File: src/rtl/i2s_output.sv
// i2s_output: I2S master transmitter for the external audio DAC.
//
// Takes one stereo pair at a time from a stb/ack handshake and keeps it in a
// one-deep holding buffer. It generates MCLK, BCLK and LRCLK itself and sends
// each frame MSB-first in Philips I2S format, with 64 BCLK per frame (32 per slot).
//
// Ports:
//   clk          system clock (clk_50)
//   rst_n        asynchronous active-low reset
//   in_left      left sample, two's complement
//   in_right     right sample, two's complement
//   in_stb       sample pair valid
//   in_ack       holding buffer empty; a transfer happens when in_stb && in_ack
//   mclk_out     DAC master clock, clk / (2*MCLK_DIV)
//   bclk_out     bit clock, clk / (2*BCLK_DIV)
//   lrclk_out    word select, 0 = left slot, 1 = right slot
//   dout_out     serial data, updated on the BCLK falling edge
//   underrun_out one-clk pulse when a frame starts with no buffered pair
module i2s_output #(
  parameter int SAMPLE_WIDTH = 24,
  parameter int BCLK_DIV     = 12,
  parameter int MCLK_DIV     = 2
) (
  input  logic                    clk,
  input  logic                    rst_n,
  input  logic [SAMPLE_WIDTH-1:0] in_left,
  input  logic [SAMPLE_WIDTH-1:0] in_right,
  input  logic                    in_stb,
  output logic                    in_ack,
  output logic                    mclk_out,
  output logic                    bclk_out,
  output logic                    lrclk_out,
  output logic                    dout_out,
  output logic                    underrun_out
);

  localparam int BCW = (BCLK_DIV > 1) ? $clog2(BCLK_DIV) : 1;
  localparam int MCW = (MCLK_DIV > 1) ? $clog2(MCLK_DIV) : 1;
  localparam logic [BCW-1:0] BCLK_TC  = BCW'(BCLK_DIV - 1);
  localparam logic [BCW-1:0] BCLK_ONE = BCW'(1);
  localparam logic [MCW-1:0] MCLK_TC  = MCW'(MCLK_DIV - 1);
  localparam logic [MCW-1:0] MCLK_ONE = MCW'(1);

  // Bit k of a slot (1..SAMPLE_WIDTH) is sample[SAMPLE_WIDTH-k]. k = 0 and any
  // slot position past the sample width give 0.
  function automatic logic select_bit(input logic [SAMPLE_WIDTH-1:0] s,
                                      input logic [5:0]              k);
    logic r;
    r = 1'b0;
    for (int i = 0; i < SAMPLE_WIDTH; i++) begin
      if (k == 6'(SAMPLE_WIDTH - i)) begin
        r = s[i];
      end else begin
        r = r;
      end
    end
    return r;
  endfunction

  logic [MCW-1:0]          mclk_cnt_r;
  logic                    mclk_r;
  logic [BCW-1:0]          bclk_cnt_r;
  logic                    bclk_r;
  logic [5:0]              bit_cnt_r;
  logic                    lrclk_r;
  logic                    dout_r;
  logic                    underrun_r;
  logic [SAMPLE_WIDTH-1:0] frame_left_r;
  logic [SAMPLE_WIDTH-1:0] frame_right_r;
  logic [SAMPLE_WIDTH-1:0] buf_left_r;
  logic [SAMPLE_WIDTH-1:0] buf_right_r;
  logic                    full_r;

  logic                    fall_s;
  logic                    wrap_s;
  logic                    xfer_s;
  logic [5:0]              bit_nxt_s;
  logic [SAMPLE_WIDTH-1:0] slot_s;
  logic                    dout_nxt_s;

  // Decode the BCLK falling edge, frame wrap and handshake transfer.
  always_comb begin
    fall_s    = (bclk_cnt_r == BCLK_TC) && bclk_r;
    bit_nxt_s = bit_cnt_r + 6'd1;
    wrap_s    = fall_s && (bit_nxt_s == 6'd0);
    xfer_s    = in_stb && !full_r;
  end

  // Choose the data bit for the slot position that is about to start.
  always_comb begin
    slot_s = frame_left_r;
    if (bit_nxt_s[5]) begin
      slot_s = frame_right_r;
    end else begin
      slot_s = frame_left_r;
    end
    dout_nxt_s = select_bit(slot_s, {1'b0, bit_nxt_s[4:0]});
  end

  // Free-running MCLK divider. It does not depend on the BCLK prescaler.
  always_ff @(posedge clk or negedge rst_n) begin
    if (!rst_n) begin
      mclk_cnt_r <= {MCW{1'b0}};
      mclk_r     <= 1'b0;
    end else if (mclk_cnt_r == MCLK_TC) begin
      mclk_cnt_r <= {MCW{1'b0}};
      mclk_r     <= ~mclk_r;
    end else begin
      mclk_cnt_r <= mclk_cnt_r + MCLK_ONE;
    end
  end

  // BCLK prescaler. The first rising edge is at BCLK_DIV cycles after reset.
  always_ff @(posedge clk or negedge rst_n) begin
    if (!rst_n) begin
      bclk_cnt_r <= {BCW{1'b0}};
      bclk_r     <= 1'b0;
    end else if (bclk_cnt_r == BCLK_TC) begin
      bclk_cnt_r <= {BCW{1'b0}};
      bclk_r     <= ~bclk_r;
    end else begin
      bclk_cnt_r <= bclk_cnt_r + BCLK_ONE;
    end
  end

  // Holding buffer. Only an empty buffer can accept a transfer, so a write and
  // a frame load never collide. A load on the wrap empties the buffer.
  always_ff @(posedge clk or negedge rst_n) begin
    if (!rst_n) begin
      full_r      <= 1'b0;
      buf_left_r  <= {SAMPLE_WIDTH{1'b0}};
      buf_right_r <= {SAMPLE_WIDTH{1'b0}};
    end else if (xfer_s) begin
      full_r      <= 1'b1;
      buf_left_r  <= in_left;
      buf_right_r <= in_right;
    end else if (wrap_s) begin
      full_r      <= 1'b0;
    end else begin
      full_r      <= full_r;
    end
  end

  // Serialiser: on each BCLK falling edge, step the bit counter, update LRCLK
  // and DOUT, and load a new frame on the 63->0 wrap. The bit sent at k = 0 is
  // always 0, so the newly loaded frame is not needed until the next edge.
  always_ff @(posedge clk or negedge rst_n) begin
    if (!rst_n) begin
      bit_cnt_r     <= 6'd63;
      lrclk_r       <= 1'b1;
      dout_r        <= 1'b0;
      underrun_r    <= 1'b0;
      frame_left_r  <= {SAMPLE_WIDTH{1'b0}};
      frame_right_r <= {SAMPLE_WIDTH{1'b0}};
    end else begin
      underrun_r <= 1'b0;
      if (fall_s) begin
        bit_cnt_r <= bit_nxt_s;
        lrclk_r   <= bit_nxt_s[5];
        dout_r    <= dout_nxt_s;
      end else begin
        bit_cnt_r <= bit_cnt_r;
      end
      if (wrap_s && full_r) begin
        frame_left_r  <= buf_left_r;
        frame_right_r <= buf_right_r;
      end else if (wrap_s) begin
        frame_left_r  <= {SAMPLE_WIDTH{1'b0}};
        frame_right_r <= {SAMPLE_WIDTH{1'b0}};
        underrun_r    <= 1'b1;
      end else begin
        frame_left_r  <= frame_left_r;
      end
    end
  end

  assign in_ack       = ~full_r;
  assign mclk_out     = mclk_r;
  assign bclk_out     = bclk_r;
  assign lrclk_out    = lrclk_r;
  assign dout_out     = dout_r;
  assign underrun_out = underrun_r;

endmodule

File: config.mk
export PLATFORM = asap7
export DESIGN_NAME = i2s_output
export DESIGN_NICKNAME = d
export VERILOG_FILES = /design/src/rtl/i2s_output.sv
export SDC_FILE = /design/constraint.sdc
export NUM_CORES = 1
export LEC_CHECK = 0
export BUFFER_PORTS_ARGS = -buffer_cell BUFx2_ASAP7_75t_R
export CAP_MARGIN = 5
export CORE_UTILIZATION = 25
export CORNER = WC
export DETAILED_ROUTE_END_ITERATION = 10
export PLACE_DENSITY = 0.53
export SYNTH_ARGS = -nofsm -noshare
export SYNTH_HDL_FRONTEND = slang
export SYNTH_SLANG_ARGS = --single-unit
File: constraint.sdc
# times in ps, capacitances in fF
create_clock -name clk -period 540 [get_ports clk]
set_input_delay 81 -clock clk [delete_from_list [all_inputs] [get_ports clk]]
set_output_delay 81 -clock clk [all_outputs]
set_load 1 [all_outputs]
==> summary.md, run 1 <==
| Metric | Value |
|---|---|
| Final Max Slew Viols | `0` |
| Post-layout util | `31.09%` |
| Netlist cell types | `26` |
| Die width | `about 20 µm` |
| Syn Std Cell Area | `between 70 and 80 µm²` |
| Setup Skew | `9.754 ps` |
| Synth Warn # | `1` |
| Row cnt | `65` |
| Commonest non-fill, non-tap cell in the layout | `BUFx2` |
| Worst-Margin Slew | `252.7 ps` |
| DRT antenna net count | `0` |
| Grt ovf | `0` |
| GPL Wtd Cong | `0.5289` |
| Maximum vdd drop | `0.9944 mV` |
| Die Span Y | `around 20 µm` |
| Crit end category | `flip-flop` |
| Slew HR | `21.02%` |
| Ant diodes | `0` |
| Syn_area_per_cell | `0.1583 µm²` |
| Total CTS buffers | `9` |
| Synth-to-Final Area Change | `23.54%` |
| TritonCTS Sinks | `112` |
| Type of origin of the critical path | `flip-flop` |
| Clock Latency Late Sink | `104 ps` |
| Req. time, crit path | `around 650 ps` |
| Max-cap violations | `0` |
| CTS tree | `built` |
| Core Area | `309.0 µm²` |
| Ys async rst share | `100.0%` |
| Placed cell areas | `90.12 µm²` |
| Synthesis-stage register bit count | `112` |
| Main synth FF type | `DFFASRHQNx1` |
| Leak Pwr | `between 1000 and 1500 nW` |
| H-tree Lvls | `3` |
| Detailed Place HPWL | `1.155 mm` |
| Outcome | `finished, final reports clean` |
| Period utilization | `97.96%` |
| Number of nets in the layout | `between 700 and 800` |
| # port buffers | `between 50 and 60` |
| Clk buf depth | `2` |
| Initial Utilization | `25.16%` |
| Share of post-route cells with drive strength above 1 | `about 28%` |
| 1st-pass router iterations | `4` |
| Total Die Area | `385.5 µm²` |
| Detailed Route Iter0 Violations | `219` |
| Final critical-path setup slack | `roughly 11 ps` |
| First-pass GRT wire length | `2.567 mm` |
| DR vias/cell | `6.265` |
| Sequential share of the synthesized area | `between 50 and 60%` |
| Drt total wl | `1.627 mm` |
| Vias | `5,313` |
| Final Critical Period | `roughly 530 ps` |
| Pwr Density | `3037 nW/µm²` |
| Min-Delay Path Class | `in2async` |
| Clk root buf | `BUFx4` |
| WL/cell | `1.919 µm` |
| Largest net degree at the start of global routing | `80` |
| Tot Pwr | `291.6 µW` |
| Mapped Cells | `491` |
| Filler cells | `around 1.5k` |
| Cts repair resizes | `0` |
| Fin. Hold Viols | `0` |
| Reg clk slew, reported paths | `54 ps` |
| Number of I/O pins | `57` |
| Fmax achieved | `roughly 1.9 GHz` |
| Post-place setup slack | `-5.703 ps` |
| DR DRC count | `0` |
| GRT Overall Usage | `5.251%` |
| Worst EP arrival | `638 ps` |
| Hold_ws | `12.29 ps` |
| Post-route cell area | `96.04 µm²` |
| Most frequent cells in the layout | `BUFx2, DFFASRHQNx1, TIEHIx1, OAI21x1, AO21x1` |
| Number of global-route vias before repair | `just under 5k` |
| CP Class | `reg2reg` |
| RSZ-0062 raised after global routing | `no` |
| Setup violators final | `0` |
| CP Max Fanout | `6` |
## worst paths after layout
path,start,endpoint,slack (ps),depth (start not counted)
min in group clk,in_stb,full_r$_DFFE_PN0P_,16,4
max in group asynchronous,rst_n,buf_left_r[20]$_DFFE_PN0P_,361,2
worst min-delay path,rst_n,buf_right_r[7]$_DFFE_PN0P_,12,1
worst max-delay path,bit_cnt_r[3]$_DFFE_PN1P_,dout_out$_DFFE_PN0P_,11,9
worst min register to register,mclk_cnt_r$_DFF_PN0_,mclk_cnt_r$_DFF_PN0_,77,0
worst max register to register,bit_cnt_r[3]$_DFFE_PN1P_,dout_out$_DFFE_PN0P_,11,9
## metal layers
layer | up-vias | global-route usage [%] | share of wire [%] | routed length (µm)
M3 | 222 | 10.27 | 50 | 807
M6 | 0 | 0 | 0 | 0
M2 | 3016 | 12.44 | 41 | 675
M5 | 0 | 1.314 | 2.6 | 42
M4 | 54 | 1.633 | 6.3 | 102
M7 | - | 0 | 0 | 0
M1 | 2021 | - | - | -
## registers in the layout (all words and copies together), names as in the netlist
signal / cells
bclk_cnt_r: 4
mclk_cnt_r: 1
dout_out: 1
buf_left_r: 24
bclk_out: 1
full_r: 1
bit_cnt_r: 6
mclk_out: 1
buf_right_r: 24
underrun_out: 1
frame_right_r: 24
frame_left_r: 24
## worst max-delay path, cell delays in order (launching register included)
cell         delay (ps)
DFFASRHQNx1         103
OR5x1                85
BUFx3                39
XNOR2x2              63
BUFx3                37
NAND2x1              11
AO33x2               61
AND4x1               28
OR5x1                65
OA21x2               38
## layout make-up
cell class | instances | area, µm² | area share [%]
clock buffer | 9 | 0.9185 | 0.9564
multi-input combinational | 313 | 31.22 | 32.50
clock inverter | 7 | 0.7873 | 0.8198
tie | 112 | 4.899 | 5.101
sequential | 112 | 42.46 | 44.21
timing repair buffer | 138 | 10.77 | 11.22
inverter | 27 | 1.196 | 1.245
tap | 130 | 3.791 | 3.947
## timing repair
action,CTS,global route
gates cloned,0,1
endpoints found under the setup margin,1,1
hold endpoints to repair,47,0
setup buffers,3,3
hold buffers,47,0
pin swaps,0,1
## power breakdown
part           switching, mW  leakage [nW]  internal (mW)  total [mW]
clock network         0.0708          29.0         0.0317       0.103
logic                 0.0164           766         0.0198      0.0370
registers            0.00833           239          0.144       0.152
total                 0.0956          1030          0.195       0.292
## logic make-up after synthesis
family                 after synthesis  synth area share, %
AO/OA/AOI/OAI                      126                17.03
flip-flops                         112                54.61
other                                1              0.05626
buffers and inverters               66                5.476
AND/OR/NAND/NOR                    176                20.76
XOR/XNOR                            10                2.063
## Yosys cell counts, types with 2 or more instances
master         n  share of area [%]
AND2x2        10                1.1
AND3x1         2               0.23
AND4x1         3               0.39
AND5x1        14                2.1
AO21x1        52                5.9
AO33x2         2               0.38
BUFx2         34                3.2
BUFx3          2               0.23
BUFx6f         2               0.38
DFFASRHQNx1  112                 55
INVx1         26                1.5
NAND2x1       30                3.4
NOR2x1        50                5.6
OA211x2       13                2.0
OA21x2         4               0.53
OAI21x1       53                8.0
OAI22x1        2               0.38
OR2x2          3               0.34
OR3x1         51                5.7
OR4x1          6               0.79
OR5x1          7                1.1
XNOR2x2        8                1.7
XOR2x2         2               0.41
## metrics by stage
| stage | setup TNS (ps) | instances |
|---|---|---|
| 2_1_floorplan | 0 | 602 |
| 3_3_place_gp | -0.5245 | 778 |
| 3_5_place_dp | -5.703 | 778 |
| 4_1_cts | 0 | 844 |
| 5_1_grt | 0 | 848 |
| 6_report | 0 | 848 |
Power figures use the tool's default switching activity.
==> run 2: changes to the inputs <==
Settings changed: ABC_AREA set to 1.
==> run 2 against run 1 <==
Compared with the run above: clock skew up 0.31 ps; wire length up 9.7%; global-route usage up 0.10 points; total power up 13%; critical path depth up 1; die area up 5.6%; utilization down 1.8 points; final cell count up 3.1%.
==> summary.md, run 2 <==
| Metric | Value |
|---|---|
| Most frequent cells in the layout | `INVx1, DFFASRHQNx1, TIEHIx1, BUFx2, AO21x1` |
| Min-Delay Path Class | `in2reg` |
| Sequential share of the synthesized area | `51.39%` |
| Total Die Area | `about 410 µm²` |
| Main synth FF type | `DFFASRHQNx1` |
| CP startpoint | `bit_cnt_r[1]$_DFFE_PN1P_` |
| Final Max Slew Viols | `0` |
| Synthesis-stage register bit count | `112` |
| CP Max Fanout | `13` |
| Fmax achieved | `around 2.0 GHz` |
| Syn_area_per_cell | `around 0.14 µm²` |
| Outcome | `finished, final reports clean` |
| Detailed Route Iter0 Violations | `139` |
| Switching power | `110.8 µW` |
| Setup violators final | `0` |
| H-tree Lvls | `3` |
| RSZ-0062 raised after global routing | `no` |
| Crit-path most repeated cell | `AOI21x1` |
| Synth top cells by count | `INVx1, DFFASRHQNx1, AO21x1, AND3x1, AO22x1` |
| CP Class | `reg2reg` |
| Clk root buf | `BUFx4` |
| Post-route cell area | `96.23 µm²` |
| Pint | `219.3 µW` |
| Top delay family on crit path | `compound AO/OA/AOI/OAI gates` |
| Row cnt | `67` |
| GRT Overall Usage | `5.351%` |
| Commonest non-fill, non-tap cell in the layout | `INVx1` |
| WL/cell | `2.042 µm` |
| Finished Layout Cells | `874` |
| Filler cells | `between 1.5k and 2k` |
| Synth Warn # | `1` |
| Placed cell areas | `94.46 µm²` |
| Clk pwr share | `slightly above 30%` |
| Sum Neg Setup Slack | `0 ps` |
| Yosys top cell area share | `between 50% and 60%` |
| DRT antenna net count | `0` |
| Type of origin of the critical path | `flip-flop` |
| Synth-to-Final Area Change | `16.46%` |
| Hold path start | `in_right[15]` |
| GPL Wtd Cong | `0.5522` |
| Die width | `20.18 µm` |
| Die Span Y | `approximately 20 µm` |
| Req. time, crit path | `~620 ps` |
| Slowest CP cell | `DFFASRHQNx1` |
| Maximum vdd drop | `0.8841 mV` |
| Sw Ratio | `33.48%` |
| Drt total wl | `~1.8 mm` |
| Worst path cell trace | `BUFx2 -> INVx1 -> AO21x1 -> AND2x2 -> NAND2x1 -> AOI21x1 -> OAI21x1 -> AOI21x1 -> NOR3x1 -> AOI21x1` |
| Clk buf depth | `2` |
| Crit end category | `flip-flop` |
| DR vias/cell | `around 6.3` |
| Crit-path max cell delay | `125 ps` |
| DR DRC count | `0` |
| Setup Skew | `10.06 ps` |
| Share of post-route cells with drive strength above 1 | `between 15 and 20%` |
| Number of global-route vias before repair | `5,026` |
| Grt ovf | `0` |
| Post-layout util | `29.32%` |
| Slew HR | `29.91%` |
| Total CTS buffers | `9` |
| Initial Utilization | `25.17%` |
| CTS tree | `built` |
| Worst EP arrival | `a little under 600 ps` |
| Detailed Place HPWL | `1.323 mm` |
| First-pass GRT wire length | `2.748 mm` |
| Syn Std Cell Area | `82.63 µm²` |
| Vias | `5,548` |
| Leak Pwr | `about 850 nW` |
| Clock Latency Late Sink | `103 ps` |
| Mapped Cells | `about 570` |
| Power share of the sequential group | `51.3%` |
| Worst-Margin Slew | `roughly 220 ps` |
| Number of nets in the layout | `786` |
| Netlist cell types | `25` |
| Largest net degree at the start of global routing | `62` |
| Fin. Hold Viols | `0` |
| Tot Pwr | `331.0 µW` |
| Dominant cells by area after synthesis | `DFFASRHQNx1, AO22x1, INVx1, AO21x1, AND3x1` |
| Ant diodes | `0` |
| Reg clk slew, reported paths | `54 ps` |
| Post-CTS Setup Bufs | `0` |
| Ys async rst share | `100.0%` |
| Worst flop-to-flop path startpoint | `bit_cnt_r[1]$_DFFE_PN1P_` |
| Dominant cell type by area after synthesis | `DFFASRHQNx1` |
| TritonCTS Sinks | `112` |
| Combinational power share | `18.0%` |
| Period utilization | `roughly 93%` |
| Crit path buf inv count | `2` |
| Pwr Density | `approximately 3400 nW/µm²` |
| Core Area | `around 330 µm²` |
| 1st-pass router iterations | `4` |
| # port buffers | `56` |
| Number of I/O pins | `57` |
| Placed Cells | `857` |
| Max-cap violations | `0` |
| Most numerous cell in the Yosys netlist | `INVx1` |
| Final Critical Period | `approximately 500 ps` |
run 2: cell types whose count changed in the layout (fill, tap and decap cells not counted), moves of 13 or more:
cell	delta
OAI21x1	-31
OR3x1	-49
AOI21x1	+24
NOR2x1	-17
AND3x1	+51
INVx1	+88
BUFx2	-46
OA211x2	-13
AO22x1	+48
run 2: worst register-to-register path, stage by stage, from the launching register on:
cell,delay [ps]
DFFASRHQNx1,125
BUFx2,64
INVx1,61
AO21x1,44
AND2x2,38
NAND2x1,20
AOI21x1,26
OAI21x1,21
AOI21x1,29
NOR3x1,30
AOI21x1,19
run 2: what timing repair did:
| item | CTS | global route |
|---|---|---|
| gates resized for setup | 0 | 0 |
| endpoints found under the hold margin | 0 | 19 |
| hold buffers | 0 | 1 |
run 2: layout make-up:
class | instances | area (µm²) | area share [%]
Sequential cell | 112 | 42.46 | 44.12
Tap cell | 134 | 3.907 | 4.061
Inverter | 116 | 5.103 | 5.303
Tie cell | 112 | 4.899 | 5.091
Multi-Input combinational cell | 302 | 31.83 | 33.08
Timing Repair Buffer | 82 | 6.342 | 6.591
Clock inverter | 7 | 0.7727 | 0.8030
Clock buffer | 9 | 0.9185 | 0.9545
run 2: logic make-up (layout without fill, tap and decap cells):
family | count (synthesis) | count (layout) | synth area share [%]
AND/OR/NAND/NOR | 145 | 145 | 17.10
AO/OA/AOI/OAI | 150 | 150 | 20.06
flip-flops | 112 | 112 | 51.39
XOR/XNOR | 7 | 7 | 1.359
other | 1 | 112 | 0.05294
buffers and inverters | 157 | 214 | 10.04
run 2: routing by layer:
metal  routed length [µm]  vias up  track usage (%)  share of wire (%)
M3                    853      241            10.24                 48
M2                    761     3164            12.99                 43
M5                     60        0            1.596                3.4
M4                    109       51            1.396                6.1
M7                      0        -                0                  0
M6                      0        0                0                  0
M1                      -     2092                -                  -
run 2: power by group through the flow:
stage / sequential [mW] / combinational, mW / clock (mW)
2_1_floorplan: 0.174 / 0.0441 / 0
3_3_place_gp: 0.174 / 0.0592 / 0
3_5_place_dp: 0.175 / 0.0597 / 0
4_1_cts: 0.170 / 0.0600 / 0.104
5_1_grt: 0.171 / 0.0642 / 0.109
6_report: 0.170 / 0.0595 / 0.102
run 2: final timing paths:
path	to	slack, ps	cells past startpoint
min	buf_right_r[15]$_DFFE_PN0P_	17	3
max in group asynchronous	frame_left_r[8]$_DFFE_PN0P_	341	3
min in group asynchronous	buf_left_r[17]$_DFFE_PN0P_	17	2
max reg2reg	dout_out$_DFFE_PN0P_	37	10
max	dout_out$_DFFE_PN0P_	37	10
min reg2reg	mclk_cnt_r$_DFF_PN0_	77	0
run 2: through the flow:
stage,hold slack (ps),setup WS [ps]
detailed placement,76.30,53.46
global route,8.545,13.05
finish,16.58,37.29
CTS,2.902,44.51
global placement,76.00,54.11
floorplan,38.16,53.76
